==> src/rtl/uc_multiciclo_io.sv <==
// uc_multiciclo_io: opcode decode plus synchronised I/O handshake FSM with optional timeout and halt
module uc_multiciclo_io #(
    parameter int INSTR_W     = 32,
    parameter int SYNC_STAGES = 2,
    parameter int IO_TIMEOUT  = 0,
    parameter int CNT_W       = 16
) (
    input  logic               clock,
    input  logic               reset,
    input  logic [INSTR_W-1:0] instrucao,
    input  logic               sinal,
    output logic [2:0]         desvio,
    output logic               memReg,
    output logic               escreveMem,
    output logic [1:0]         origULA,
    output logic               escreveReg,
    output logic [1:0]         opULA,
    output logic [1:0]         ext,
    output logic               out,
    output logic               in,
    output logic               stop,
    output logic               jal,
    output logic [1:0]         estado,
    output logic               erro_io,
    output logic               halted
);
    typedef enum logic [1:0] {RUN = 2'd0, IO_WAIT = 2'd1, IO_DONE = 2'd2, HALT = 2'd3} state_t;

    // control vector layout: desvio, memReg, escreveMem, origULA, escreveReg, opULA, ext, out, in, stop, jal
    localparam logic [15:0] WAIT_OUT = 16'b000_0_0_00_0_00_00_1_0_1_0;
    localparam logic [15:0] WAIT_IN  = 16'b000_0_0_00_0_10_00_0_1_1_0;
    localparam logic [15:0] DONE_IN  = 16'b000_0_0_01_1_11_10_0_0_0_0;
    localparam logic [15:0] HALT_CTL = 16'b000_0_0_00_0_00_00_0_0_1_0;
    localparam logic [CNT_W-1:0] CNT_LAST = CNT_W'(IO_TIMEOUT - 1);
    localparam logic [CNT_W-1:0] CNT_MAX  = '1;

    state_t                 state, state_n;
    logic [5:0]             opcode;
    logic [SYNC_STAGES-1:0] sync;
    logic                   s_sync, s_sync_d, rise, timeout, abort, skip;
    logic                   is_io, is_in;
    logic [CNT_W-1:0]       cnt;
    logic [15:0]            run_ctl, ctl;
    logic                   unused_low;

    assign opcode     = instrucao[INSTR_W-1 -: 6];
    assign unused_low = ^instrucao[INSTR_W-7:0];
    assign is_io      = (opcode == 6'h0E) || (opcode == 6'h0F);
    assign is_in      = opcode == 6'h0F;
    assign s_sync     = sync[SYNC_STAGES-1];
    assign rise       = s_sync & ~s_sync_d;
    assign timeout    = (IO_TIMEOUT != 0) && (cnt == CNT_LAST);
    assign abort      = (state == IO_WAIT) && !rise && timeout;

    // single-cycle decode of the current opcode as seen in RUN
    always_comb begin
        run_ctl = '0;
        case (opcode)
            6'h00: run_ctl = 16'b000_0_0_00_1_01_00_0_0_0_0;
            6'h01: run_ctl = 16'b000_0_0_01_1_11_00_0_0_0_0;
            6'h02: run_ctl = 16'b000_0_0_01_1_10_00_0_0_0_0;
            6'h03: run_ctl = 16'b001_0_0_00_0_00_01_0_0_0_0;
            6'h04: run_ctl = 16'b011_0_0_00_0_00_01_0_0_0_0;
            6'h05: run_ctl = 16'b010_0_0_10_0_10_00_0_0_0_0;
            6'h06: run_ctl = 16'b100_0_0_10_0_10_00_0_0_0_0;
            6'h07: run_ctl = 16'b101_0_0_10_0_11_00_0_0_0_0;
            6'h08: run_ctl = 16'b101_0_0_10_0_10_00_0_0_0_0;
            6'h09: run_ctl = 16'b110_0_0_10_0_11_00_0_0_0_0;
            6'h0A: run_ctl = 16'b110_0_0_10_0_10_00_0_0_0_0;
            6'h0B: run_ctl = 16'b000_1_0_01_1_11_00_0_0_0_0;
            6'h0C: run_ctl = 16'b000_0_1_01_0_11_00_0_0_0_0;
            6'h0D: run_ctl = 16'b001_0_0_00_0_00_01_0_0_0_1;
            6'h0E: run_ctl = WAIT_OUT;
            6'h0F: run_ctl = WAIT_IN;
            6'h11: run_ctl = HALT_CTL;
            default: run_ctl = '0;
        endcase
    end

    // next state and per-state control outputs; the cycle after a timeout is a bubble so the PC moves past the aborted I/O
    always_comb begin
        ctl     = '0;
        state_n = state;
        case (state)
            RUN: begin
                ctl     = skip ? '0 : run_ctl;
                state_n = skip ? RUN : is_io ? IO_WAIT : (opcode == 6'h11) ? HALT : RUN;
            end
            IO_WAIT: begin
                ctl     = is_in ? WAIT_IN : WAIT_OUT;
                state_n = rise ? IO_DONE : timeout ? RUN : IO_WAIT;
            end
            IO_DONE: begin
                ctl     = is_in ? DONE_IN : '0;
                state_n = RUN;
            end
            default: ctl = HALT_CTL;
        endcase
        if (reset) ctl = '0;
    end

    assign {desvio, memReg, escreveMem, origULA, escreveReg, opULA, ext, out, in, stop, jal} = ctl;
    assign estado = state;
    assign halted = (state == HALT) && !reset;

    // synchroniser chain and edge-detect register for the asynchronous strobe
    always_ff @(posedge clock) begin
        if (reset) begin
            sync     <= '0;
            s_sync_d <= 1'b0;
        end else begin
            sync     <= SYNC_STAGES'({sync, sinal});
            s_sync_d <= s_sync;
        end
    end

    // wait counter: counts IO_WAIT cycles, saturates, cleared on every exit from IO_WAIT
    always_ff @(posedge clock) begin
        if (reset) cnt <= '0;
        else cnt <= (state != IO_WAIT || rise || timeout) ? '0 : (cnt == CNT_MAX) ? cnt : cnt + 1'b1;
    end

    // state register with sticky timeout flag and post-abort bubble
    always_ff @(posedge clock) begin
        if (reset) begin
            state   <= RUN;
            erro_io <= 1'b0;
            skip    <= 1'b0;
        end else begin
            state   <= state_n;
            erro_io <= erro_io | abort;
            skip    <= abort;
        end
    end
endmodule

==> config.mk <==
export PLATFORM = ihp-sg13g2
export DESIGN_NAME = uc_multiciclo_io
export DESIGN_NICKNAME = d
export VERILOG_FILES = /design/src/rtl/uc_multiciclo_io.sv
export SDC_FILE = /design/constraint.sdc
export NUM_CORES = 1
export LEC_CHECK = 0
export ABC_AREA = 1
export BUFFER_PORTS_ARGS = -buffer_cell sg13g2_buf_2
export CORE_MARGIN = 25
export CORE_UTILIZATION = 25
export CTS_CLUSTER_SIZE = 4
export DETAILED_ROUTE_END_ITERATION = 6
export GPL_ROUTABILITY_DRIVEN = 0
export HOLD_SLACK_MARGIN = 0.1
export REMOVE_ABC_BUFFERS = 1
export SYNTH_ARGS = -nofsm -noshare
export SYNTH_HDL_FRONTEND = slang
export SYNTH_SLANG_ARGS = --single-unit
==> constraint.sdc <==
create_clock -name clock -period 0.96 [get_ports clock]
set_input_delay 0.144 -clock clock [delete_from_list [all_inputs] [get_ports clock]]
set_output_delay 0.144 -clock clock [all_outputs]
set_load 0.01 [all_outputs]
# ---- Yosys cells after proc, flatten, opt, wreduce, memory -nomap -nowiden
# Memories as Yosys holds them, arrays and structs flattened.
# Index checks and enable logic that the tools add are counted.
dict set report classes {
  n_eq_ne 6
  muxes 9
  bitwise 2
  n_reduce_logical 5
}
# cell count
set ops {}
lappend ops {{16-bit one-hot mux with 3 select lines} 1}
lappend ops {{16-bit 2-to-1 mux} 2}
lappend ops {{6-bit by 4-bit equality test with 1-bit output, second input constant} 2}
lappend ops {{10-bit 2-to-1 mux} 1}
lappend ops {{8-bit 2-to-1 mux} 1}
lappend ops {{6-bit by 5-bit equality test with 1-bit output, second input constant} 1}
lappend ops {{2-bit 2-to-1 mux} 3}
lappend ops {{2-bit one-hot mux with 3 select lines} 1}
lappend ops {{2-bit equality test, second input constant} 2}
lappend ops {{3-bit nonzero test} 1}
lappend ops {{2-bit by 1-bit equality test with 1-bit output, second input constant} 1}
lappend ops {{2-bit zero test} 1}
lappend ops {{1-bit bitwise AND} 1}
lappend ops {{1-bit logical AND} 1}
lappend ops {{1-bit zero test} 1}
lappend ops {{1-bit logical OR} 1}
lappend ops {{1-bit NOT} 1}
dict set report totals {
  register_bits 5
  romBits 480
  in_bits 35
  output_inout_bits 20
  word_cells 26
  n_memories 1
}
# name words width rd rd_ports_with_merged_regs write_ports line_no
set memory_table {}
lappend memory_table {{(no name shown)} 32 15 1 0 0 58} ;# case (opcode)

# ---- Longest topological paths before layout
# Gate-level depths: netlist (run 1).
dict set report depth {
  word_depth 4
  mapped_depth 7
  ltp_nobuf 7
}

# ---- Worst setup path after synthesis (run 1)
# No wires, ideal clock.
dict set report synth_path {
  path_kind {flip-flop to output port}
  start {reg state[1] (netlist: estado[1])}
  end {out ext[0]}
  arrival_time_ns 0.746
  t_required_ns 0.816
  path_slack_ns 0.070
  path_stages_with_launch 7
  path_buffers 0
  cell_sequence {dfrbpq_1 inv_2 nand3_1 nor2_2 inv_4 nor2b_2 nand2b_1}
}
dict set report synth_via {
  elab_chain_cells 3
  elab_cells_between_ends 5
  classes_between {eq/ne (2); mux (2); reduce/logical (1)}
}
# element line_no
set synth_rtl {}
lappend synth_rtl {{from (decl)} 37} ;# state_t state, state_n;
lappend synth_rtl {{from (signal assigned)} 130} ;# state <= state_n;
lappend synth_rtl {{2-bit equality test (tied with other cells)} 84} ;# case (state)
lappend synth_rtl {{16-bit one-hot mux with 3 select lines *} 84}
lappend synth_rtl {{16-bit 2-to-1 mux *} 99} ;# if (reset) ctl = '0;
lappend synth_rtl {{to (decl)} 18} ;# output logic [1:0] ext,
# Mark *: on every way between the ends. The rest lies on a longest branch, timed or not.

# ---- Worst setup path after layout (run 1)
dict set report layout_path {
  start {reg state[1] (netlist: estado[1])}
  end {out desvio[0]}
}
dict set report layout_via {
  elab_chain_cells 3
  elab_cells_between_ends 5
  classes_between {eq/ne (2); mux (2); reduce/logical (1)}
}
# element line_no
set layout_rtl {}
lappend layout_rtl {{2-bit equality test (tied with other cells)} 84}
lappend layout_rtl {{16-bit one-hot mux with 3 select lines *} 84}
lappend layout_rtl {{16-bit 2-to-1 mux *} 99}
lappend layout_rtl {{to (decl)} 12} ;# output logic [2:0] desvio,
# Marked as above.

==> results.toml, run 1 <==
[run_status]
status = "finished, violations left"
violations = "negative setup slack"

[yosys]
synth.top_cells.by_count = "nor2_1, inv_1, o21ai_1"
synthMuxAreaShare_pct = 0
synth-seq-cells = 5
synth_compound_area_share_pct = 13.2
synth_top_area_cell = "dfrbpq_1"
syn_area_per_cell_sq_um = 10.5
syn-cell-area_sq_um = 1010
synthXorXnorAreaFrac_pct = 1.43
yosysWarnings = 1
yosysMostFrequentCell = "nor2_1"
ys.flop_type = "dfrbpq_1"
ys_types = 25
synth_comb_area_leader = "simple AND/OR/NAND/NOR gates"
synth.area.top_cells = "dfrbpq_1, nor2_1, o21ai_1"
synth_simple_gate_area_share_pct = 48.8
yosysSeqAreaShare_pct = 24.2
synth_top_area_share_pct = 24.2
syn_inst = 97

[worst_setup_path]
crit_chain = "inv_2 -> nand3_1 -> nor2_2 -> buf_8 -> nand2_2 -> o21ai_1 -> buf_2"
end_kind = "output port"
cp_top_family = "simple AND/OR/NAND/NOR gates"
arrival_ns = 0.95
worstPathMaxFanout = 5
cp_data_required_time_ns = 0.82
crit_path_start_kind = "register"
cp_slowest_cell = "dfrbpq_2"
path_class = "reg -> out"
cp.buffers_inverters = 3
critPathMaxStageDelay_ns = 0.19

[pwr]
worst_ir_drop_vdd_uv = 3440
cellLeakagePower_uw = 0.142
power_per_cell_area_nw_per_um2 = 397
power_uw = 621

[sta]
setup_ws_ns = -0.133
tightest_slew_ns = 0.126
fin_crit_ns = 1.09
finalClockSkew_ns = 0.00347
rsz0062_at_grt = "true"
final-hold-violation-count = 0
drv_fanout = 0
slew_viol_final = 0
setup-violations-final = 14
fin_worst_hold_slack_ns = 0.147
max_slew_margin_pct = 95.0
fin_crit_sh_pct = 114
fmaxAchievable_ghz = 0.915

[cts]
cts.sinks = 5
cts.path.max_buffers = 2
cts_htree_levels = 1
insertion_delay_ns = 0.14
cts_buffers = 3
path_clk_slew_ns = 0.04
cts_tree = "built"
cts_root_buffer = "buf_2"
cts_hold_buf = 0

[routing]
ant_nets = 0
drt_iter0_drc = 55
wl_per_cell_um = 19.5
vias = 766
via_per_inst = 4.97
dr.pass1.iters = 4
totalWireLength_mm = 3.01
drc = 0

[flow_run]
maxCapViolCount = 0

[global_route]
grt_max_degree = 7
grt_pass1_vias = 780
grt_pass1_wl_mm = 4.67
grt_antenna_before_repair = 0
grt_overflow = 0
grt_usage_pct = 3.35

[placed_design]
dp_hpwl_mm = 2.55
port_buffers = 27
placedCellCount = 146

[layout]
fin_nets = 190
antenna_cells = 0
drive_gt1_share_pct = 35.7
area_growth_pct = 54.2
final_cells = 154

[floorplan]
core-area_sq_um = 3800
num_rows = 16
fp.dieH_um = 114
fp.dieW_um = 114
ioPinCount = 55
nWellTaps = 0
start_util_pct = 26.7
die-area_sq_um = 12900

[hold_path]
holdCritPathClass = "in -> reg"
[report_power, final]
part	total, uW	internal [uW]	switching, uW
Sequential	303	300	3.86
Clock	121	64.5	56.4
Combinational	197	86.6	110
[stage by stage]
step	TNS [ns]	utilization, %	area [sq um]	worst slack (ns)
finish	-0.996	41.1	1560	-0.133
global route	-2.37	41.1	1560	-0.255
CTS	-1.11	39.7	1510	-0.128
detailed placement	-0.832	37.3	1420	-0.111
global placement	-0.627	37.3	1420	-0.0985
floorplan	0	-	1030	0.0701
[cell usage in the layout, fill, tap and decap left out, drive strengths merged]
master,netlist,final
tiehi,1,5
a21oi,3,3
nand3,6,6
nor2,22,22
nor3,6,6
inv,16,17
nand3b,1,1
dfrbpq,5,5
buf,2,54
a21o,1,1
o21ai,8,8
nor2b,5,5
xnor2,1,1
tielo,1,1
nand2b,5,5
nand4,1,1
and2,1,1
a22oi,2,2
nand2,10,10
[state kept, by name (all words and copies together), names as in the netlist]
name,count
estado,2
s_sync_d,1
sync,2
[final timing paths]
| kind | startpoint | endpoint | slack, ns | cells past startpoint |
|---|---|---|---|---|
| min reg2reg | sync[1] | s_sync_d | 0.27 | 2 |
| max reg2reg | estado[1] | estado[0] | 0.20 | 5 |
| min | sinal | sync[0] | 0.15 | 2 |
| max | estado[1] | desvio[0] | -0.13 | 7 |
[timing repair]
| item | 4_1_cts | 5_1_grt |
|---|---|---|
| setup endpoints to repair | 14 | 16 |
| setup buffers | 3 | 3 |
| gates resized for setup | 4 | 10 |
| pin swaps | 8 | 8 |
[cells by family (layout without fill, tap and decap cells)]
group / Yosys count / in the layout
flip-flops: 5 / 5
XOR/XNOR: 1 / 1
buffers and inverters: 18 / 71
AND/OR/NAND/NOR: 57 / 57
AO/OA/AOI/OAI: 14 / 14
other: 2 / 6
[metal layers]
layer	share of wire, %	routed length [um]	global-route usage, %	vias to the layer above
Metal3	47	1410	5.22	18
Metal1	-	-	-	421
Metal5	0	0	0	-
Metal4	2.2	66	0	0
Metal2	51	1530	8.56	327
[layout make-up]
class | instances | area, sq um
clock inverters | 1 | 5.44
clock buffers | 3 | 27.2
inverters | 16 | 103
fillers | 278 | 2240
tie cells | 6 | 43.5
multi-input cells | 72 | 699
flip-flops and latches | 5 | 247
repair buffers | 51 | 439
No activity file was read; power rests on OpenSTA's default activity.
==> run 2, diff against run 1 <==
==> constraint.sdc (replaced) <==
create_clock -name clock -period 0.96 [get_ports clock]
set_input_delay 0.096 -clock clock [delete_from_list [all_inputs] [get_ports clock]]
set_output_delay 0.096 -clock clock [all_outputs]
set_load 0.01 [all_outputs]
==> run 2 against run 1 <==
The run still ends with negative setup slack unresolved. Register-to-register slack hardly changed. Sequential cell count stayed put. Design area is 2.0% lower. Setup slack worse by 0.025 ns. Sequential power hardly changed. Combinational power is 4% higher. Hold slack better by 0.053 ns. Die area stayed put. Non-clock buffer count is 3 lower. Sequential share of layout area is 0.44 points higher. Fmax is 2.2% lower. Via count is 1.6% lower.
==> results.toml, run 2 (synthesis results as in run 1) <==
[run_status]
status = "finished, violations left"
violations = "negative setup slack"

[routing]
wl_metal4_um = 44
drt_iter0_drc = 57
dr.pass1.iters = 4
vias = 754
via_per_inst = 4.99
drc = 0
route.metal3.wl_mm = 1.41
drt-metal2-wl_mm = 1.65
totalWireLength_mm = 3.10
ant_nets = 0
wl_per_cell_um = 20.6

[floorplan]
die-area_sq_um = 12900
start_util_pct = 26.7
nWellTaps = 0
fp.dieW_um = 114
fp.dieH_um = 114
core-area_sq_um = 3800
ioPinCount = 55
num_rows = 16

[pwr]
power_per_cell_area_nw_per_um2 = 408
worst_ir_drop_vdd_uv = 3810
power_uw = 626
cellLeakagePower_uw = 0.146

[worst_setup_path]
r2r-end = "estado[1]"
arrival_ns = 1.02
path_class = "reg -> out"
rrSetupSlack_ns = 0.19
cp_data_required_time_ns = 0.86
r2r-start = "estado[0]"
end_kind = "output port"
crit_top_cell = "nor2_2"
crit_chain = "inv_2 -> nand3_1 -> nor2_2 -> buf_1 -> inv_4 -> nor2_2 -> o21ai_1 -> nand2b_1 -> buf_2"
critPathMaxStageDelay_ns = 0.19
rr_worst_depth = 6
cp_slowest_cell = "dfrbpq_2"
crit_path_start_kind = "register"
worstPathMaxFanout = 5

[cts]
cts.sinks = 5
insertion_delay_ns = 0.14
path_clk_slew_ns = 0.04
cts_tree = "built"
cts.path.max_buffers = 2
cts_buffers = 3
cts_root_buffer = "buf_2"
cts_htree_levels = 1

[layout]
final_common_cell = "buf_2"
mostFrequentLayoutCells = "buf_2, nor2_1, buf_1, inv_1, o21ai_1"
fin_nets = 187
antenna_cells = 0
final_cells = 151
stdcell_area_sq_um = 1530
final_core_util_pct = 40.3
drive_gt1_share_pct = 35.8
area_growth_pct = 51.2

[sta]
rsz0062_at_grt = "true"
drv_fanout = 0
max_slew_margin_pct = 94.1
setup-violations-final = 12
fin_crit_ns = 1.12
final-hold-violation-count = 0
finalClockSkew_ns = 0.000512
setup_ws_ns = -0.158
tightest_slew_ns = 0.149
slew_viol_final = 0
fin_crit_sh_pct = 116
fmaxAchievable_ghz = 0.895

[global_route]
grt_max_degree = 9
grt_overflow = 0
grt_antenna_before_repair = 0
grt_pass1_wl_mm = 4.65
grt_pass1_vias = 742
grt_usage_pct = 3.26

[hold_path]
hold_depth = 4
min_to = "estado[1]"
hold_start = "instrucao[31]"
holdCritPathClass = "in -> reg"

[placed_design]
placedCellCount = 135
dp_hpwl_mm = 2.51
port_buffers = 27
place_area_sq_um = 1340

[flow_run]
maxCapViolCount = 0
-- run 2: cell types whose count changed in the layout (fill, tap and decap cells not counted), sizes merged --
cell / before / now
dlygate4sd3: 0 / 1
buf: 54 / 50
-- run 2: cell type report --
cell class                 instances  area, sq um
fill                             267         2270
multi-input combinational         72          684
timing repair buffer              48          428
sequential                         5          249
inverter                          16         96.2
tie                                6         43.5
clock buffer                       3         27.2
clock inverter                     1         5.44
-- run 2: layer usage --
metal   track usage [%]  share of wire, %
Metal5                0                 0
Metal4                0               1.4
Metal3             5.05                45
Metal2             8.37                53
-- run 2: where the power goes --
| group | internal, uW | switching, uW |
|---|---|---|
| Sequential | 301 | 3.82 |
| Combinational | 92.7 | 113 |
| Clock | 64.3 | 51.4 |
| Total | 458 | 168 |
-- run 2: worst max-delay path: cells and delay by family (launching register included) --
family                 cells  cell delay (ns)
AO/OA/AOI/OAI              1             0.05
buffers and inverters      4             0.28
flip-flops                 1             0.19
AND/OR/NAND/NOR            4             0.36
-- run 2: worst max path at each step --
stage               cells past startpoint         end     startpoint  slack [ns]
floorplan                               6      ext[0]      estado[1]        0.12
global placement                        7    opULA[0]  instrucao[30]       0.004
detailed placement                      7   desvio[2]  instrucao[30]       -0.01
CTS                                     7  escreveReg      estado[1]       -0.12
global route                            7    opULA[0]      estado[0]       -0.24
finish                                  9      ext[0]      estado[0]       -0.16
-- run 2: timing repair --
item                                    in CTS  in global routing
resized for setup                            6                  8
hold buffers                                 0                  1
endpoints found under the setup margin      12                 15
setup buffers                                8                  6
endpoints found under the hold margin        0                  1
pin swaps                                   11                  4
-- run 2: stage by stage --
step / setup WS [ns] / TNS [ns] / hold slack (ns)
after global routing: -0.238 / -2.25 / 0.239
after detailed placement: -0.0125 / -0.0284 / 0.253
after floorplan: 0.118 / 0 / 0.149
after CTS: -0.124 / -0.970 / 0.100
after global placement: 0.00359 / 0 / 0.251
final: -0.158 / -1.27 / 0.201
==> run 3, diff against run 2 <==
--- a/config.mk
+++ b/config.mk
@@ -5,7 +5,6 @@
 export SDC_FILE = /design/constraint.sdc
 export NUM_CORES = 1
 export LEC_CHECK = 0
-export ABC_AREA = 1
 export BUFFER_PORTS_ARGS = -buffer_cell sg13g2_buf_2
 export CORE_MARGIN = 25
 export CORE_UTILIZATION = 25
==> run 3 against run 2 <==
Wire length is essentially flat. Final cell count is 2.6% lower. Largest cell class unchanged. The run still ends with negative setup slack unresolved. Setup slack better by 0.045 ns. Synthesized cell count decreased by 6.2%. Design area is 1.9% higher.
==> results.toml, run 3 <==
[hold_path]
hold_depth = 1
holdCritPathClass = "reg -> reg"

[routing]
drc = 0
dr.pass1.iters = 4
drt_iter0_drc = 30
via_per_inst = 5.27
vias = 774
wl_per_cell_um = 21.1
ant_nets = 0
totalWireLength_mm = 3.11

[yosys]
synth.area.top_cells = "dfrbpq_1, nor2_1, o21ai_1"
syn_area_per_cell_sq_um = 12.1
synthMuxAreaShare_pct = 1.65
ys.flop_type = "dfrbpq_1"
synth-seq-cells = 5
synth.top_cells.by_count = "nor2_1, o21ai_1, inv_1, nor3_1"
synthXorXnorAreaFrac_pct = 5.28
synth_comb_area_leader = "simple AND/OR/NAND/NOR gates"
synth_top_area_share_pct = 22.3
syn_inst = 91
yosysWarnings = 1
synth_top_area_cell = "dfrbpq_1"
ys_types = 30
synth_compound_area_share_pct = 16.8
yosysSeqAreaShare_pct = 22.3
syn-cell-area_sq_um = 1100
yosysMostFrequentCell = "nor2_1"
synth_simple_gate_area_share_pct = 40.6

[cts]
cts.path.max_buffers = 2
insertion_delay_ns = 0.15
cts_root_buffer = "buf_2"
cts.sinks = 5
cts_htree_levels = 1
cts_tree = "built"
path_clk_slew_ns = 0.04
cts_buffers = 3

[sta]
final-hold-violation-count = 0
tightest_slew_ns = 0.190
drv_fanout = 0
fin_crit_ns = 1.07
finalClockSkew_ns = 0.00441
fin_setup_tns_ns = -0.969
fin_crit_sh_pct = 112
setup_ws_ns = -0.113
setup-violations-final = 14
slew_viol_final = 0
fmaxAchievable_ghz = 0.932
fin_worst_hold_slack_ns = 0.265
rsz0062_at_grt = "true"
max_slew_margin_pct = 92.4

[run_status]
violations = "negative setup slack"
status = "finished, violations left"

[worst_setup_path]
rr_worst_depth = 5
rrSetupSlack_ns = 0.11
arrival_ns = 0.98
cp_data_required_time_ns = 0.86
end_kind = "output port"
path_class = "reg -> out"
worstPathMaxFanout = 4
crit_path_start_kind = "register"

[pwr]
cellLeakagePower_uw = 0.171
combPwrFrac_pct = 26.5
p_sw_share_pct = 24.4
p_int_uw = 420
power_frac_clock_pct = 21.1
worst_ir_drop_vdd_uv = 5950
power_switching_uw = 136
power_per_cell_area_nw_per_um2 = 356
seqPwrFrac_pct = 52.4

[global_route]
grt_pass1_wl_mm = 4.81
grt_use_metal4_pct = 0
grt_usage_pct = 3.06
use_metal2_pct = 6.63
metal3_usage_pct = 5.69
grt_overflow = 0
busiest_layer = "Metal2"
grt_pass1_vias = 835
grt_antenna_before_repair = 0
grt_max_degree = 9

[layout]
antenna_cells = 0
fill_cells = 300
layout.area.seq_sq_um = 245
drive_gt1_share_pct = 29.3
multi_input_area_sq_um = 737
final_core_util_pct = 37.0
fin_nets = 183
area_growth_pct = 42.1
mostFrequentLayoutCells = "buf_2, buf_1, nor2_1, o21ai_1, inv_1"
final_common_cell = "buf_2"

[placed_design]
port_buffers = 27
dp_hpwl_mm = 2.67

[floorplan]
ioPinCount = 55
core-area_sq_um = 4230
start_util_pct = 26.0
fp.dieW_um = 116
die-area_sq_um = 13500
fp.dieH_um = 116
num_rows = 17
nWellTaps = 0

[flow_run]
maxCapViolCount = 0
[run 3: cell count changes in the layout (fill, tap and decap cells not counted), sizes merged, moves of 2 or more]
cell	delta
a21oi	+2
and2	+2
buf	+7
inv	-10
nand2	-6
nand2b	-4
nand3	-5
nor2	-8
nor4	+4
o21ai	+2
or2	+2
or4	+3
xnor2	+2
[run 3: power groups by stage]
stage	sequential [uW]	clock, uW	combinational (uW)
4_1_cts	291	119	143
3_5_place_dp	294	0	135
3_3_place_gp	294	0	132
6_report	291	117	147
5_1_grt	291	128	164
2_1_floorplan	296	0	63.8
[run 3: final cells by class]
cell class / count / share of cell area [%]
flip-flops and latches: 5 / 15.7
inverters: 6 / 2.09
repair buffers: 55 / 30.2
clock inverters: 1 / 0.348
tie cells: 6 / 2.79
clock buffers: 3 / 1.74
multi-input cells: 71 / 47.2
[run 3: layer usage]
layer   routed length [um]  vias to the layer above
Metal1                   -                      418
Metal2                1510                      348
Metal3                1570                        8
Metal5                   0                        -
Metal4                  19                        0
[run 3: logic make-up after synthesis]
| family | count (synthesis) |
|---|---|
| AOI/OAI and AO/OA | 19 |
| buffers and inverters | 13 |
| DFF | 5 |
| muxes | 1 |
| other | 2 |
| xor gates and xnor gates | 4 |
| and+or+nand+nor | 47 |
[run 3: path summary, 6_finish.rpt]
check        startpoint         to
max           estado[1]   opULA[0]
min             sync[0]    sync[1]
max reg2reg   estado[1]  estado[0]
min reg2reg     sync[0]    sync[1]
[run 3: worst max-delay path, stage by stage (launching register included)]
cell and delay, ns:
dfrbpq_1 0.17, or2_1 0.12, nor4_2 0.16, buf_1 0.12, o21ai_1 0.05, o21ai_1 0.10
buf_2 0.11
[run 3: timing repair]
action | 4_1_cts | 5_1_grt
setup buffers | 4 | 2
pin swaps | 6 | 1
setup endpoints to repair | 14 | 16
gates resized for setup | 3 | 3
hold endpoints to repair | 1 | 0
hold buffers | 1 | 0
[run 3: per-stage QoR]
stage	setup WS (ns)	instances	power [uW]	instance area, sq um
floorplan	0.0679	88	360	1030
global placement	0.000500	136	426	1430
detailed placement	-0.0123	136	430	1430
CTS	-0.137	145	553	1530
global route	-0.188	147	583	1560
finish	-0.113	147	556	1560
